File: config.mk
export PLATFORM = ihp-sg13g2
export DESIGN_NAME = sdram_port_arbiter
export DESIGN_NICKNAME = d
export VERILOG_FILES = /design/src/rtl/sdram_arb_pkg.sv /design/src/rtl/rr_arb2.sv /design/src/rtl/sdram_port_arbiter.sv
export SDC_FILE = /design/constraint.sdc
export NUM_CORES = 1
export LEC_CHECK = 0
export ABC_CLOCK_PERIOD_IN_PS = 1750
export BUFFER_PORTS_ARGS = -buffer_cell sg13g2_buf_2
export CAP_MARGIN = 20
export CORE_UTILIZATION = 43
export DETAILED_ROUTE_END_ITERATION = 6
export PLACE_DENSITY = 0.77
export SLEW_MARGIN = 30
export SYNTH_ARGS = -nofsm -noshare
export SYNTH_HDL_FRONTEND = slang
export SYNTH_HIERARCHICAL = 1
export SYNTH_SLANG_ARGS = --single-unit
File: constraint.sdc
create_clock -name sys_clk -period 1.75 [get_ports sys_clk]
set_input_delay 0.175 -clock sys_clk [delete_from_list [all_inputs] [get_ports sys_clk]]
set_output_delay 0.175 -clock sys_clk [all_outputs]
set_load 0.005 [all_outputs]
File: src/rtl/sdram_arb_pkg.sv
// Shared types and default sizes for the two-port SDRAM arbiter.
package sdram_arb_pkg;

  typedef enum logic [1:0] {
    ST_IDLE,
    ST_BUSY,
    ST_DONE
  } arb_state_t;

  localparam int DEF_ADDR_W      = 24;
  localparam int DEF_DATA_W      = 16;
  localparam int DEF_TIMEOUT_CYC = 255;

endpackage

File: src/rtl/rr_arb2.sv
// Two-way round-robin pick; win is only meaningful while at least one request is present.
module rr_arb2 (
  input  logic req0,
  input  logic req1,
  input  logic last,
  output logic win
);

  // On a tie the requester that did not own the previous transaction wins.
  always_comb begin
    win = 1'b0;
    if (req0 && req1) begin
      win = ~last;
    end else if (req1) begin
      win = 1'b1;
    end
  end

endmodule

File: src/rtl/sdram_port_arbiter.sv
// Arbitrates the UART host (m0) and the RaspberryPi bridge (m1) onto one SDRAM controller port.
// Define ARB_TIMEOUT_EN to abort BUSY after TIMEOUT_CYC cycles and flag the requester with mN_err.
module sdram_port_arbiter
  import sdram_arb_pkg::*;
#(
  parameter int ADDR_W      = DEF_ADDR_W,
  parameter int DATA_W      = DEF_DATA_W,
  parameter int TIMEOUT_CYC = DEF_TIMEOUT_CYC
) (
  input  logic              sys_clk,
  input  logic              sys_rst,
  input  logic              m0_req,
  input  logic              m0_we,
  input  logic [ADDR_W-1:0] m0_addr,
  input  logic [DATA_W-1:0] m0_wdata,
  output logic              m0_ack,
  output logic [DATA_W-1:0] m0_rdata,
  output logic              m0_err,
  input  logic              m1_req,
  input  logic              m1_we,
  input  logic [ADDR_W-1:0] m1_addr,
  input  logic [DATA_W-1:0] m1_wdata,
  output logic              m1_ack,
  output logic [DATA_W-1:0] m1_rdata,
  output logic              m1_err,
  output logic              sd_req,
  output logic              sd_we,
  output logic [ADDR_W-1:0] sd_addr,
  output logic [DATA_W-1:0] sd_wdata,
  input  logic              sd_ack,
  input  logic [DATA_W-1:0] sd_rdata,
  output logic              grant
);

  arb_state_t state;
  logic       last_grant;
  logic       win;
  logic       granted_req;

  rr_arb2 u_rr_arb2 (
    .req0 (m0_req),
    .req1 (m1_req),
    .last (last_grant),
    .win  (win)
  );

  assign granted_req = grant ? m1_req : m0_req;

`ifdef ARB_TIMEOUT_EN
  localparam logic [7:0] TO_LIMIT = 8'(TIMEOUT_CYC - 1);
  logic [7:0] busy_cnt;
`else
  assign m0_err = 1'b0;
  assign m1_err = 1'b0;
`endif

  always_ff @(posedge sys_clk or posedge sys_rst) begin
    if (sys_rst) begin
      state      <= ST_IDLE;
      sd_req     <= 1'b0;
      sd_we      <= 1'b0;
      sd_addr    <= '0;
      sd_wdata   <= '0;
      m0_ack     <= 1'b0;
      m1_ack     <= 1'b0;
      m0_rdata   <= '0;
      m1_rdata   <= '0;
      grant      <= 1'b0;
      last_grant <= 1'b1;
`ifdef ARB_TIMEOUT_EN
      busy_cnt   <= '0;
      m0_err     <= 1'b0;
      m1_err     <= 1'b0;
`endif
    end else begin
      case (state)
        ST_IDLE: begin
          if (m0_req || m1_req) begin
            grant    <= win;
            sd_we    <= win ? m1_we    : m0_we;
            sd_addr  <= win ? m1_addr  : m0_addr;
            sd_wdata <= win ? m1_wdata : m0_wdata;
            sd_req   <= 1'b1;
            state    <= ST_BUSY;
`ifdef ARB_TIMEOUT_EN
            busy_cnt <= '0;
`endif
          end
        end
        // The latched command stays on sd_* untouched until the controller answers.
        ST_BUSY: begin
          if (sd_ack) begin
            sd_req <= 1'b0;
            state  <= ST_DONE;
            if (grant) begin
              m1_rdata <= sd_rdata;
              m1_ack   <= 1'b1;
            end else begin
              m0_rdata <= sd_rdata;
              m0_ack   <= 1'b1;
            end
`ifdef ARB_TIMEOUT_EN
            m0_err <= 1'b0;
            m1_err <= 1'b0;
          end else if (busy_cnt == TO_LIMIT) begin
            sd_req <= 1'b0;
            state  <= ST_DONE;
            if (grant) begin
              m1_rdata <= '0;
              m1_err   <= 1'b1;
              m1_ack   <= 1'b1;
            end else begin
              m0_rdata <= '0;
              m0_err   <= 1'b1;
              m0_ack   <= 1'b1;
            end
          end else begin
            busy_cnt <= busy_cnt + 8'd1;
`endif
          end
        end
        ST_DONE: begin
          if (!granted_req) begin
            m0_ack     <= 1'b0;
            m1_ack     <= 1'b0;
            last_grant <= grant;
            state      <= ST_IDLE;
          end
        end
        default: state <= ST_IDLE;
      endcase
    end
  end

endmodule

Word-level counts from Yosys, hierarchy flattened
Cells that the tools add are included. W data, S select, Z words.

Equal/unequal tests: 7. Mux-type cells: 20. Bitwise operators: 3. Reductions and logical operators: 13.

Operators by type and width (number): $mux W24 (1); $mux W16 (1); $reduce_and A3 Y1 (4); $mux W1 (11); $ne A2 B2 Y1 const B (5); $reduce_and A4 Y1 (2); $mux W2 (3); $pmux W1 S2 (3); $pmux W2 S3 (1); $reduce_and A2 Y1 (2); $reduce_bool A2 Y1 (2); $not A1 Y1 (3); $eq A2 B1 Y1 const B (1); $eq A2 B2 Y1 const B (1); $logic_not A2 Y1 (1); $logic_and A1 B1 Y1 (1); $logic_or A1 B1 Y1 (1).

Bits in registers: 80. Input bits: 103. Output and inout port bits: 79. Logic and storage cells: 54.

Depth between registers and ports, before layout
Gate-level depths: netlist (run 1).

Word-level depth: 3. Mapped depth: 6. Gate-level depth less buffers: 4.

By module
Netlist (run 1), hierarchy kept.

Modules (own cells, without submodules): sdram_port_arbiter (instances 1, cells each 237, area each 6422.9 um^2, seq. area each 3919.1 um^2); rr_arb2 (instances 1, cells each 2, area each 21.8 um^2, seq. area each 0.0 um^2).

Worst setup path after synthesis (run 1)
No wires, ideal clock.

Kind: reg2reg. Start point: register last_grant. End point: register sd_addr[0]. Library setup time: 0.122 ns. Arrival time: 0.904 ns. Data required time: 1.628 ns. Slack: 0.724 ns. Stages on the path, launching flop included: 7. Buffers on the path: 2. Period minus slack after synthesis: 1.026 ns. Cell sequence: dfrbpq_1 > inv_1 > a21oi_2 > buf_1 > buf_1 > mux2_1 > mux2_1.

Word-level cells in the longest chain between the ends: 3.

RTL lines: start: declaration (RTL line sdram_port_arbiter.sv:36) `logic last_grant;`; start signal: assignment (RTL line sdram_port_arbiter.sv:126) `last_grant <= grant;`; $not A1 Y1 (RTL line rr_arb2.sv:13) `win = ~last;`; $mux W1 (RTL line rr_arb2.sv:12) `if (req0 && req1) begin`; net win (RTL line sdram_port_arbiter.sv:37) `logic win;`; $mux W24 (RTL line sdram_port_arbiter.sv:81) `sd_addr <= win ? m1_addr : m0_addr;`; end signal: assignment (RTL line sdram_port_arbiter.sv:81); end: declaration (RTL line sdram_port_arbiter.sv:28) `output logic [ADDR_W-1:0] sd_addr,`.

The timed path passes the listed nets, and every way through them passes these cells. A chain may end at the register's enable or synchronous reset.

Final worst setup path (run 1)
Start point: register last_grant. End point: register sd_addr[10].

Same word-level chain as after synthesis.

==> results of run 1 <==
Yosys cell counts, drive strengths merged:
cell / number
mux2: 116
dfrbpq: 80
buf: 15
inv: 7
nor2: 4
a21oi: 3
nand2b: 3
or2: 3
nor3: 2
a21o: 1
a22oi: 1
nand2: 1
nand3b: 1
o21ai: 1
tielo: 1
where the power goes:
part	switching (mW)	internal, mW
registers	0.312	3.74
clock network	0.446	0.687
logic	0.743	1.34
layout by cell type (no fill, tap or decap):
cell type,synthesis,final
a21oi_2,1,1
dfrbpq_1,80,80
nor3_1,2,2
buf_4,1,1
mux2_1,105,105
buf_1,8,28
nor2_2,1,1
nand2b_2,1,1
a21oi_1,2,2
buf_2,4,182
or2_1,2,2
buf_8,2,17
nand2_1,1,1
mux2_2,11,11
a21o_1,1,1
inv_2,1,2
nand3b_1,1,1
a22oi_1,1,1
inv_1,6,5
nor2_1,3,3
or2_2,1,1
o21ai_1,1,1
nand2b_1,2,2
tielo,1,2
registers in the layout (all words and copies together), names as in the netlist:
signal,cells
grant,1
last_grant,1
m0_ack,1
m0_rdata,16
m1_ack,1
m1_rdata,16
sd_addr,24
sd_req,1
sd_wdata,16
sd_we,1
state,2
critical path: stages (launching register included):
cell and delay [ps]:
dfrbpq_1 200, inv_1 60, a21oi_2 240, buf_1 260
mux2_1 210, mux2_1 110
worst max-delay path by stage:
stage	startpoint	end	slack [ps]	depth (start not counted)
CTS	last_grant$_DFFE_PP1P_	sd_addr[10]$_DFFE_PP0P_	520	5
finish	last_grant$_DFFE_PP1P_	sd_addr[10]$_DFFE_PP0P_	540	5
floorplan	sys_rst	grant$_DFFE_PP0P_	670	1
global route	state[0]$_DFFE_PP0P_	m1_rdata[0]$_DFFE_PP0P_	420	4
detailed placement	m1_req	sd_addr[20]$_DFFE_PP0P_	480	6
global placement	m0_req	sd_addr[18]$_DFFE_PP0P_	510	6
through the flow:
step                hold slack (ps)  worst slack (ps)  power [mW]  cell area, um^2
finish                         44.8               543        7.27             8570
global route                   9.58               420        7.63             8570
detailed placement              282               476        6.19             8180
global placement                282               506        6.13             8180
CTS                            25.2               525        7.35             8570
floorplan                       275               671        5.17             6450
layer usage:
metal / wire [um] / global-route usage (%) / up-vias
Metal5: 0 / 0 / -
Metal1: - / - / 1334
Metal3: 6260 / 12.0 / 14
Metal2: 7620 / 18.5 / 1059
Metal4: 81 / 0 / 0
logic make-up (layout without fill, tap and decap cells):
family / Yosys count / after routing / synth area share (%)
compound gates: 6 / 6 / 1.01
buf+inv: 22 / 235 / 3.04
flops: 80 / 80 / 60.8
mux: 116 / 116 / 33.0
other cells: 1 / 2 / 0.113
simple gates: 14 / 14 / 2.06
cell type report:
cell class | instances | area (um^2) | area share (%)
repair buffers | 211 | 1880 | 21.9
tie cells | 2 | 14.5 | 0.169
multi-input cells | 136 | 2320 | 27.1
inverters | 7 | 41.7 | 0.487
clock buffers | 17 | 392 | 4.57
flip-flops and latches | 80 | 3920 | 45.7
==> run summary, run 1 <==
status: finished, violations left
violated checks: max-fanout violations
f_max: 0.828 GHz
reg2reg path depth: 5
CTS tree: done
Max-cap violations: 0
Worst Hold End: m1_rdata[8]$_DFFE_PP0P_
Num Clock Sinks: 80
Worst EP arrival: 1420 ps
DR WL/cell: 30.8 um
Remaining Overflow, GRT: 0
nets: 558
Post-Route Utilization: 58.1%
Die W: 157 um
DR vias/cell: 5.31
Crit. End Element: flop
Rel. slew slack: 88.9%
GRT Overall Usage: 7.44%
Critical R2R Capture: sd_addr[10]$_DFFE_PP0P_
setup TNS: 0 ps
Synth top area share: 60.8%
Crit Path Max Fanout: 8
CP Launch Type: flop
clock buffer count from CTS: 17
clk_skew: 2.05 ps
fin. max-slew vios: 0
Hold Startpoint: sd_rdata[8]
Reg2Reg Setup Slack: 540 ps
Worst Hold Class: input port to flop
worst slew pin tran: 279 ps
Final Hold Viols: 0
Min Clock Period, post-route: 1210 ps
setup bufs post-CTS: 0
Final ANT Viol Nets: 0
max-fanout violation count: 1
Port Buffers: 179
# resized after CTS: 0
Clock Latency Late Sink: 330 ps
DRC: 0
Placed Cells: 436
H-tree levels: 4
fill cell count: 744
largest area contributor in the netlist: dfrbpq_1
routed wire length: 14,000 um
reg2reg start: last_grant$_DFFE_PP1P_
Peak VDD IR: 10.0 mV
Mapped Cells: 239
synth warn: 4
hold depth: 2
first-pass GRT wire length: 20,100 um
synthesized area: 6440 um^2
root buffer cell: buf_4
diodes inserted: 0
row count: 32
power per cell area: 849 nW/um^2
DR pass1 iterations: 4
Avg Synthesized Cell Area: 27.0 um^2
sequential area share after synthesis: 60.8%
final worst-path cycle share: 69.0%
synth top area cells: dfrbpq_1 (61%), mux2_1 (30%), mux2_2 (3.4%)
chip height: 157 um
die area: 24,800 um^2
Bufs on Longest Clock Path: 2
non-filler instance count after layout: 453
total number of vias: 2,407
RSZ-0062 raised after global routing: false
final-report setup violation count: 0
Layout area overhead: 32.9%
1st-iter DRT viols: 69
leakage: 454 nW
hold_buf cts: 0
Worst-path clk slew: 30 ps
post-DP HPWL: 11,500 um
WS Path Type: flop to flop
post-synthesis register bit count: 80
share of cells above drive strength 1: 47.9%
tap cells: 0
worst path required time: 1960 ps
Synth cell types: 24
vias in the first global route: 2,758
core area: 14,700 um^2
largest net degree at the start of global routing: 17
final RePlAce weighted congestion: 0.578
initial antenna violation count: 0
initial core utilization: 43.7%
Ports: 182
(Power assumes the default switching activity.)
==> inputs of run 2 (changes only) <==
--- a/config.mk
+++ b/config.mk
@@ -5,12 +5,13 @@
 export SDC_FILE = /design/constraint.sdc
 export NUM_CORES = 1
 export LEC_CHECK = 0
-export ABC_CLOCK_PERIOD_IN_PS = 1750
+export ABC_AREA = 1
+export ABC_CLOCK_PERIOD_IN_PS = 1100
 export BUFFER_PORTS_ARGS = -buffer_cell sg13g2_buf_2
 export CAP_MARGIN = 20
-export CORE_UTILIZATION = 43
+export CORE_UTILIZATION = 45
 export DETAILED_ROUTE_END_ITERATION = 6
-export PLACE_DENSITY = 0.77
+export PLACE_DENSITY = 0.79
 export SLEW_MARGIN = 30
 export SYNTH_ARGS = -nofsm -noshare
 export SYNTH_HDL_FRONTEND = slang
==> constraint.sdc (replaced) <==
create_clock -name sys_clk -period 1.1 [get_ports sys_clk]
set_input_delay 0.11 -clock sys_clk [delete_from_list [all_inputs] [get_ports sys_clk]]
set_output_delay 0.11 -clock sys_clk [all_outputs]
set_load 0.005 [all_outputs]
==> run summary, run 2 <==
Port Buffers: 179
Remaining Overflow, GRT: 0
CTS tree: done
fin. max-slew vios: 0
initial antenna violation count: 0
largest family of logic cells by synthesized area: simple AND/OR/NAND/NOR gates
WS Path Type: flop to flop
Bufs on Longest Clock Path: 2
Worst EP arrival: 1250 ps
Worst Hold End: last_grant$_DFFE_PP1P_
Clock Latency Late Sink: 330 ps
multiplexer area fraction after synthesis: 0%
row count: 32
diodes inserted: 0
synth warn: 4
post-synthesis simple-gate area fraction: 30.9%
DR pass1 iterations: 4
1st-iter DRT viols: 194
post-synthesis register bit count: 80
first-pass GRT wire length: 27,400 um
violated checks: max-fanout violations
Final Hold Viols: 0
Placed Cells: 712
vias in the first global route: 4,074
Avg Synthesized Cell Area: 14.4 um^2
final-report setup violation count: 0
final worst-path cycle share: 94.4%
chip height: 160 um
post-synthesis compound-gate area fraction: 5.84%
Rel. slew slack: 90.7%
largest area contributor in the netlist: dfrbpq_1
Layout area overhead: 37.9%
root buffer cell: buf_4
Num Clock Sinks: 80
Synth top area share: 55.4%
Synth Flop Type: dfrbpq_1
setup TNS: 0 ps
reg2reg start: last_grant$_DFFE_PP1P_
GRT Overall Usage: 9.38%
post-DP HPWL: 14,500 um
final RePlAce weighted congestion: 0.596
synth top area cells: dfrbpq_1 (55%), nand2_1 (25%), o21ai_1 (5.4%)
Crit. Startpoint: last_grant$_DFFE_PP1P_
Comb power frac: 29.6%
Min Clock Period, post-route: 1040 ps
Ports: 182
Critical R2R Capture: sd_wdata[2]$_DFFE_PP0P_
total number of vias: 4,001
Hold Startpoint: m0_req
internal power consumption: 8.52 mW
Synth top cells by count: nand2_1 (242), dfrbpq_1 (80), inv_1 (48)
Mapped Cells: 493
status: finished, violations left
Peak VDD IR: 26.9 mV
Net Sw Power: 2.99 mW
Crit Path Max Fanout: 7
largest reg by FF count: sd_addr
RSZ-0062 raised after global routing: true
Reg2Reg Setup Slack: 60 ps
leakage: 400 nW
core area: 15,100 um^2
post-synthesis xor/xnor area fraction: 0%
max-fanout violation count: 1
Worst Hold Class: input port to flop
nets: 853
Largest register FFs: 24
DR WL/cell: 23.6 um
Post-Route Utilization: 64.7%
tap cells: 0
reg2reg path depth: 8
routed wire length: 17,700 um
Max-cap violations: 0
f_max: 0.963 GHz
largest net degree at the start of global routing: 17
worst path required time: 1310 ps
Final ANT Viol Nets: 0
H-tree levels: 4
fill cell count: 766
Worst-path clk slew: 30 ps
most common cell in the netlist: nand2_1
power per cell area: 1180 nW/um^2
CP Launch Type: flop
DR vias/cell: 5.35
worst slew pin tran: 232 ps
initial core utilization: 46.9%
Synth cell types: 18
sw frac: 26.0%
DRC: 0
clk_skew: 3.70 ps
synthesized area: 7080 um^2
hold depth: 3
clock share of power: 15.9%
Seq pwr share: 54.5%
commonest non-fill, non-tap cell in the layout: nand2_1
clock buffer count from CTS: 17
Crit. End Element: flop
non-filler instance count after layout: 748
sequential area share after synthesis: 55.4%
die area: 25,700 um^2
share of cells above drive strength 1: 30.2%
Die W: 160 um
most frequent cells in the layout: nand2_1 (242), buf_2 (197), dfrbpq_1 (79), buf_1 (50), inv_1 (47)
## run 2: changes by cell type in the layout (fill, tap and decap cells not counted), moves of 3 or more
| cell | delta |
|---|---|
| inv_1 | +42 |
| nand2_1 | +241 |
| o21ai_1 | +41 |
| mux2_1 | -105 |
| mux2_2 | -11 |
| nand4_1 | +32 |
| buf_4 | +3 |
| buf_2 | +15 |
| dlygate4sd3_1 | +18 |
| buf_1 | +22 |
| nand3_1 | +3 |
## run 2: cells by family (layout without fill, tap and decap cells)
logic type / after synthesis / after routing
and+or+nand+nor: 283 / 283
buffers and inverters: 84 / 338
DFF: 80 / 80
AOI/OAI and AO/OA: 45 / 45
other: 1 / 2
## run 2: stage by stage
step / power [mW] / instance area (um^2) / hold WS, ps / setup WS (ps)
after floorplan: 7.75 / 7090 / 219 / 85.8
after global placement: 9.53 / 9030 / 274 / 102
after detailed placement: 9.69 / 9050 / 278 / 46.8
after CTS: 11.6 / 9710 / 3.29 / 10.7
after global routing: 12.2 / 9770 / 11.3 / -46.6
final: 11.5 / 9770 / 21.2 / 61.6
## run 2: power groups by stage
stage                     sequential [mW]  clock, mW  combinational, mW
after floorplan                      6.23          0               1.52
after global placement               6.27          0               3.26
after detailed placement             6.30          0               3.39
after CTS                            6.30       1.86               3.40
after global routing                 6.39       1.98               3.85
final                                6.28       1.83               3.41
## run 2: layer usage
| layer | track usage (%) | routed length [um] | vias to the layer above |
|---|---|---|---|
| Metal2 | 22.9 | 8810 | 1813 |
| Metal3 | 15.4 | 8400 | 80 |
| Metal4 | 0.105 | 461 | 0 |
| Metal1 | - | - | 2108 |
| Metal5 | 0 | 0 | - |
## run 2: worst max path at each step
stage | slack (ps) | cells past startpoint | endpoint
detailed placement | 50 | 8 | sd_addr[2]$_DFFE_PP0P_
global placement | 100 | 8 | sd_wdata[4]$_DFFE_PP0P_
finish | 60 | 8 | sd_wdata[2]$_DFFE_PP0P_
global route | -50 | 8 | sd_wdata[1]$_DFFE_PP0P_
CTS | 10 | 4 | grant
floorplan | 90 | 1 | grant$_DFFE_PP0P_
## run 2: critical path: stages, from the launching register on
cell and delay (ps):
dfrbpq_1 190, inv_1 40, a21oi_2 130, buf_2 150, buf_1 160, nand2_1 80, o21ai_1 50, nand2_1 70
nand2_1 50
## run 2: timing repair
action | in CTS | in global routing
gates cloned | 0 | 0
gates resized for setup | 2 | 7
setup buffers | 0 | 2
hold buffers | 17 | 1
endpoints found under the setup margin | 1 | 26
endpoints found under the hold margin | 32 | 1
## run 2: final cells by class
type | instances | area, um^2 | area share (%)
sequential | 80 | 3920 | 40.2
multi-input combinational | 328 | 2600 | 26.6
timing repair buffer | 271 | 2560 | 26.2
clock buffer | 17 | 392 | 4.01
inverter | 50 | 278 | 2.84
tie | 2 | 14.5 | 0.149
==> inputs of run 3 (changes only) <==
--- a/config.mk
+++ b/config.mk
@@ -12,7 +12,8 @@
 export CORE_UTILIZATION = 45
 export DETAILED_ROUTE_END_ITERATION = 6
 export PLACE_DENSITY = 0.79
-export SLEW_MARGIN = 30
+export RECOVER_POWER = 50
+export SLEW_MARGIN = 10
 export SYNTH_ARGS = -nofsm -noshare
 export SYNTH_HDL_FRONTEND = slang
 export SYNTH_HIERARCHICAL = 1
==> run summary, run 3 (synthesized netlist as in run 2, its figures left out) <==
status: finished, violations left
violated checks: max-fanout violations
Peak VDD IR: 22.9 mV
Die W: 160 um
routed wire length: 17,700 um
largest reg by FF count: sd_addr
worst slew pin tran: 242 ps
first-pass GRT wire length: 27,400 um
1st-iter DRT viols: 201
CP Launch Type: flop
DR vias/cell: 5.33
Area after DPL: 9050 um^2
final critical-path setup slack: 64.5 ps
Worst-path clk slew: 30 ps
Crit. Startpoint: last_grant$_DFFE_PP1P_
reg2reg path depth: 8
Layout area overhead: 35.9%
Multi-input gate area: 2600 um^2
vias in the first global route: 4,074
WS Path Type: flop to flop
Worst EP arrival: 1250 ps
nets: 853
commonest non-fill, non-tap cell in the layout: nand2_1
crit-path most repeated cell: nand2_1
initial core utilization: 46.9%
Num Clock Sinks: 80
root buffer cell: buf_4
total number of vias: 3,987
Final Hold Viols: 0
DRC: 0
largest net degree at the start of global routing: 17
max-fanout violation count: 1
Reg area: 3920 um^2
critical-path cell list: inv_1 > a21oi_2 > buf_2 > buf_1 > nand2_1 > o21ai_1 > nand2_1 > nand2_1
post-DP HPWL: 14,500 um
GRT Overall Usage: 9.38%
setup TNS: 0 ps
diodes inserted: 0
CP peak stage delay: 190 ps
final RePlAce weighted congestion: 0.596
Worst Hold Class: input port to flop
Rel. slew slack: 90.4%
cell area after layout: 9620 um^2
H-tree levels: 4
Ports: 182
RSZ-0062 raised after global routing: true
share of cells above drive strength 1: 20.9%
Final ANT Viol Nets: 0
Max-cap violations: 0
die area: 25,700 um^2
reg2reg start: last_grant$_DFFE_PP1P_
worst path required time: 1310 ps
Crit Path Max Fanout: 7
Post-Route Utilization: 63.7%
Crit. End Element: flop
most frequent cells in the layout: nand2_1 (242), buf_2 (129), buf_1 (119), dfrbpq_1 (79), inv_1 (48)
Clock Latency Late Sink: 330 ps
Place WS: 46.8 ps
initial antenna violation count: 0
clk_skew: 3.06 ps
Min Clock Period, post-route: 1040 ps
CTS tree: done
tap cells: 0
chip height: 160 um
fill cell count: 804
core area: 15,100 um^2
row count: 32
Port Buffers: 179
clock buffer count from CTS: 17
final worst-path cycle share: 94.1%
Hold Startpoint: m0_req
non-filler instance count after layout: 748
fin. max-slew vios: 0
DR WL/cell: 23.6 um
leakage: 400 nW
power per cell area: 1170 nW/um^2
Placed Cells: 712
slowest CP cell: dfrbpq_1
Remaining Overflow, GRT: 0
DR pass1 iterations: 4
Bufs on Longest Clock Path: 2
hold depth: 3
f_max: 0.966 GHz
final-report setup violation count: 0
Largest register FFs: 24
[run 3: cell types whose count changed in the layout (fill, tap and decap cells not counted)]
cell,delta
buf_2,-68
buf_1,+69
buf_8,-1
inv_1,+1
inv_2,-1
[run 3: worst paths after layout]
path | end | slack [ps]
max | sd_wdata[2]$_DFFE_PP0P_ | 60
min | last_grant$_DFFE_PP1P_ | 20
max reg2reg | sd_wdata[2]$_DFFE_PP0P_ | 60
min reg2reg | m0_rdata[15]$_DFFE_PP0P_ | 280
max in group asynchronous | state[1]$_DFFE_PP0P_ | 130
min in group asynchronous | m1_rdata[14]$_DFFE_PP0P_ | 410
[run 3: routing by layer]
metal	wire (um)	GRT usage (%)	up-vias
Metal1	-	-	2106
Metal2	8870	22.9	1806
Metal3	8420	15.4	75
Metal4	367	0.105	0
Metal5	0	0	-
[run 3: final cells by class]
type | instances | share of cell area, %
Clock buffer | 17 | 4.07
Tie cell | 2 | 0.151
Timing Repair Buffer | 271 | 25.1
Inverter | 50 | 2.87
Multi-Input combinational cell | 328 | 27.0
Sequential cell | 80 | 40.7
[run 3: through the flow]
stage,hold WS [ps],power (mW)
2_1_floorplan,219,7.75
5_1_grt,11.3,12.0
3_5_place_dp,278,9.69
4_1_cts,3.29,11.6
3_3_place_gp,274,9.53
6_report,22.9,11.3
[run 3: worst max-delay path, delay by kind of cell, from the launching register on]
| kind | cells | cell delay (ps) |
|---|---|---|
| flip-flops | 1 | 190 |
| AO/OA/AOI/OAI | 2 | 190 |
| AND/OR/NAND/NOR | 3 | 200 |
| buffers and inverters | 3 | 340 |
[run 3: report_power, final]
| group | switching, mW | internal, mW |
|---|---|---|
| combinational | 1.78 | 1.41 |
| clock | 0.734 | 1.09 |
| sequential | 0.456 | 5.81 |
| total | 2.97 | 8.31 |
[run 3: timing repair]
item | CTS | global route
endpoints found under the setup margin | 1 | 26
resized for setup | 2 | 7
setup buffers | 0 | 2
hold buffers | 17 | 1
hold endpoints to repair | 32 | 1
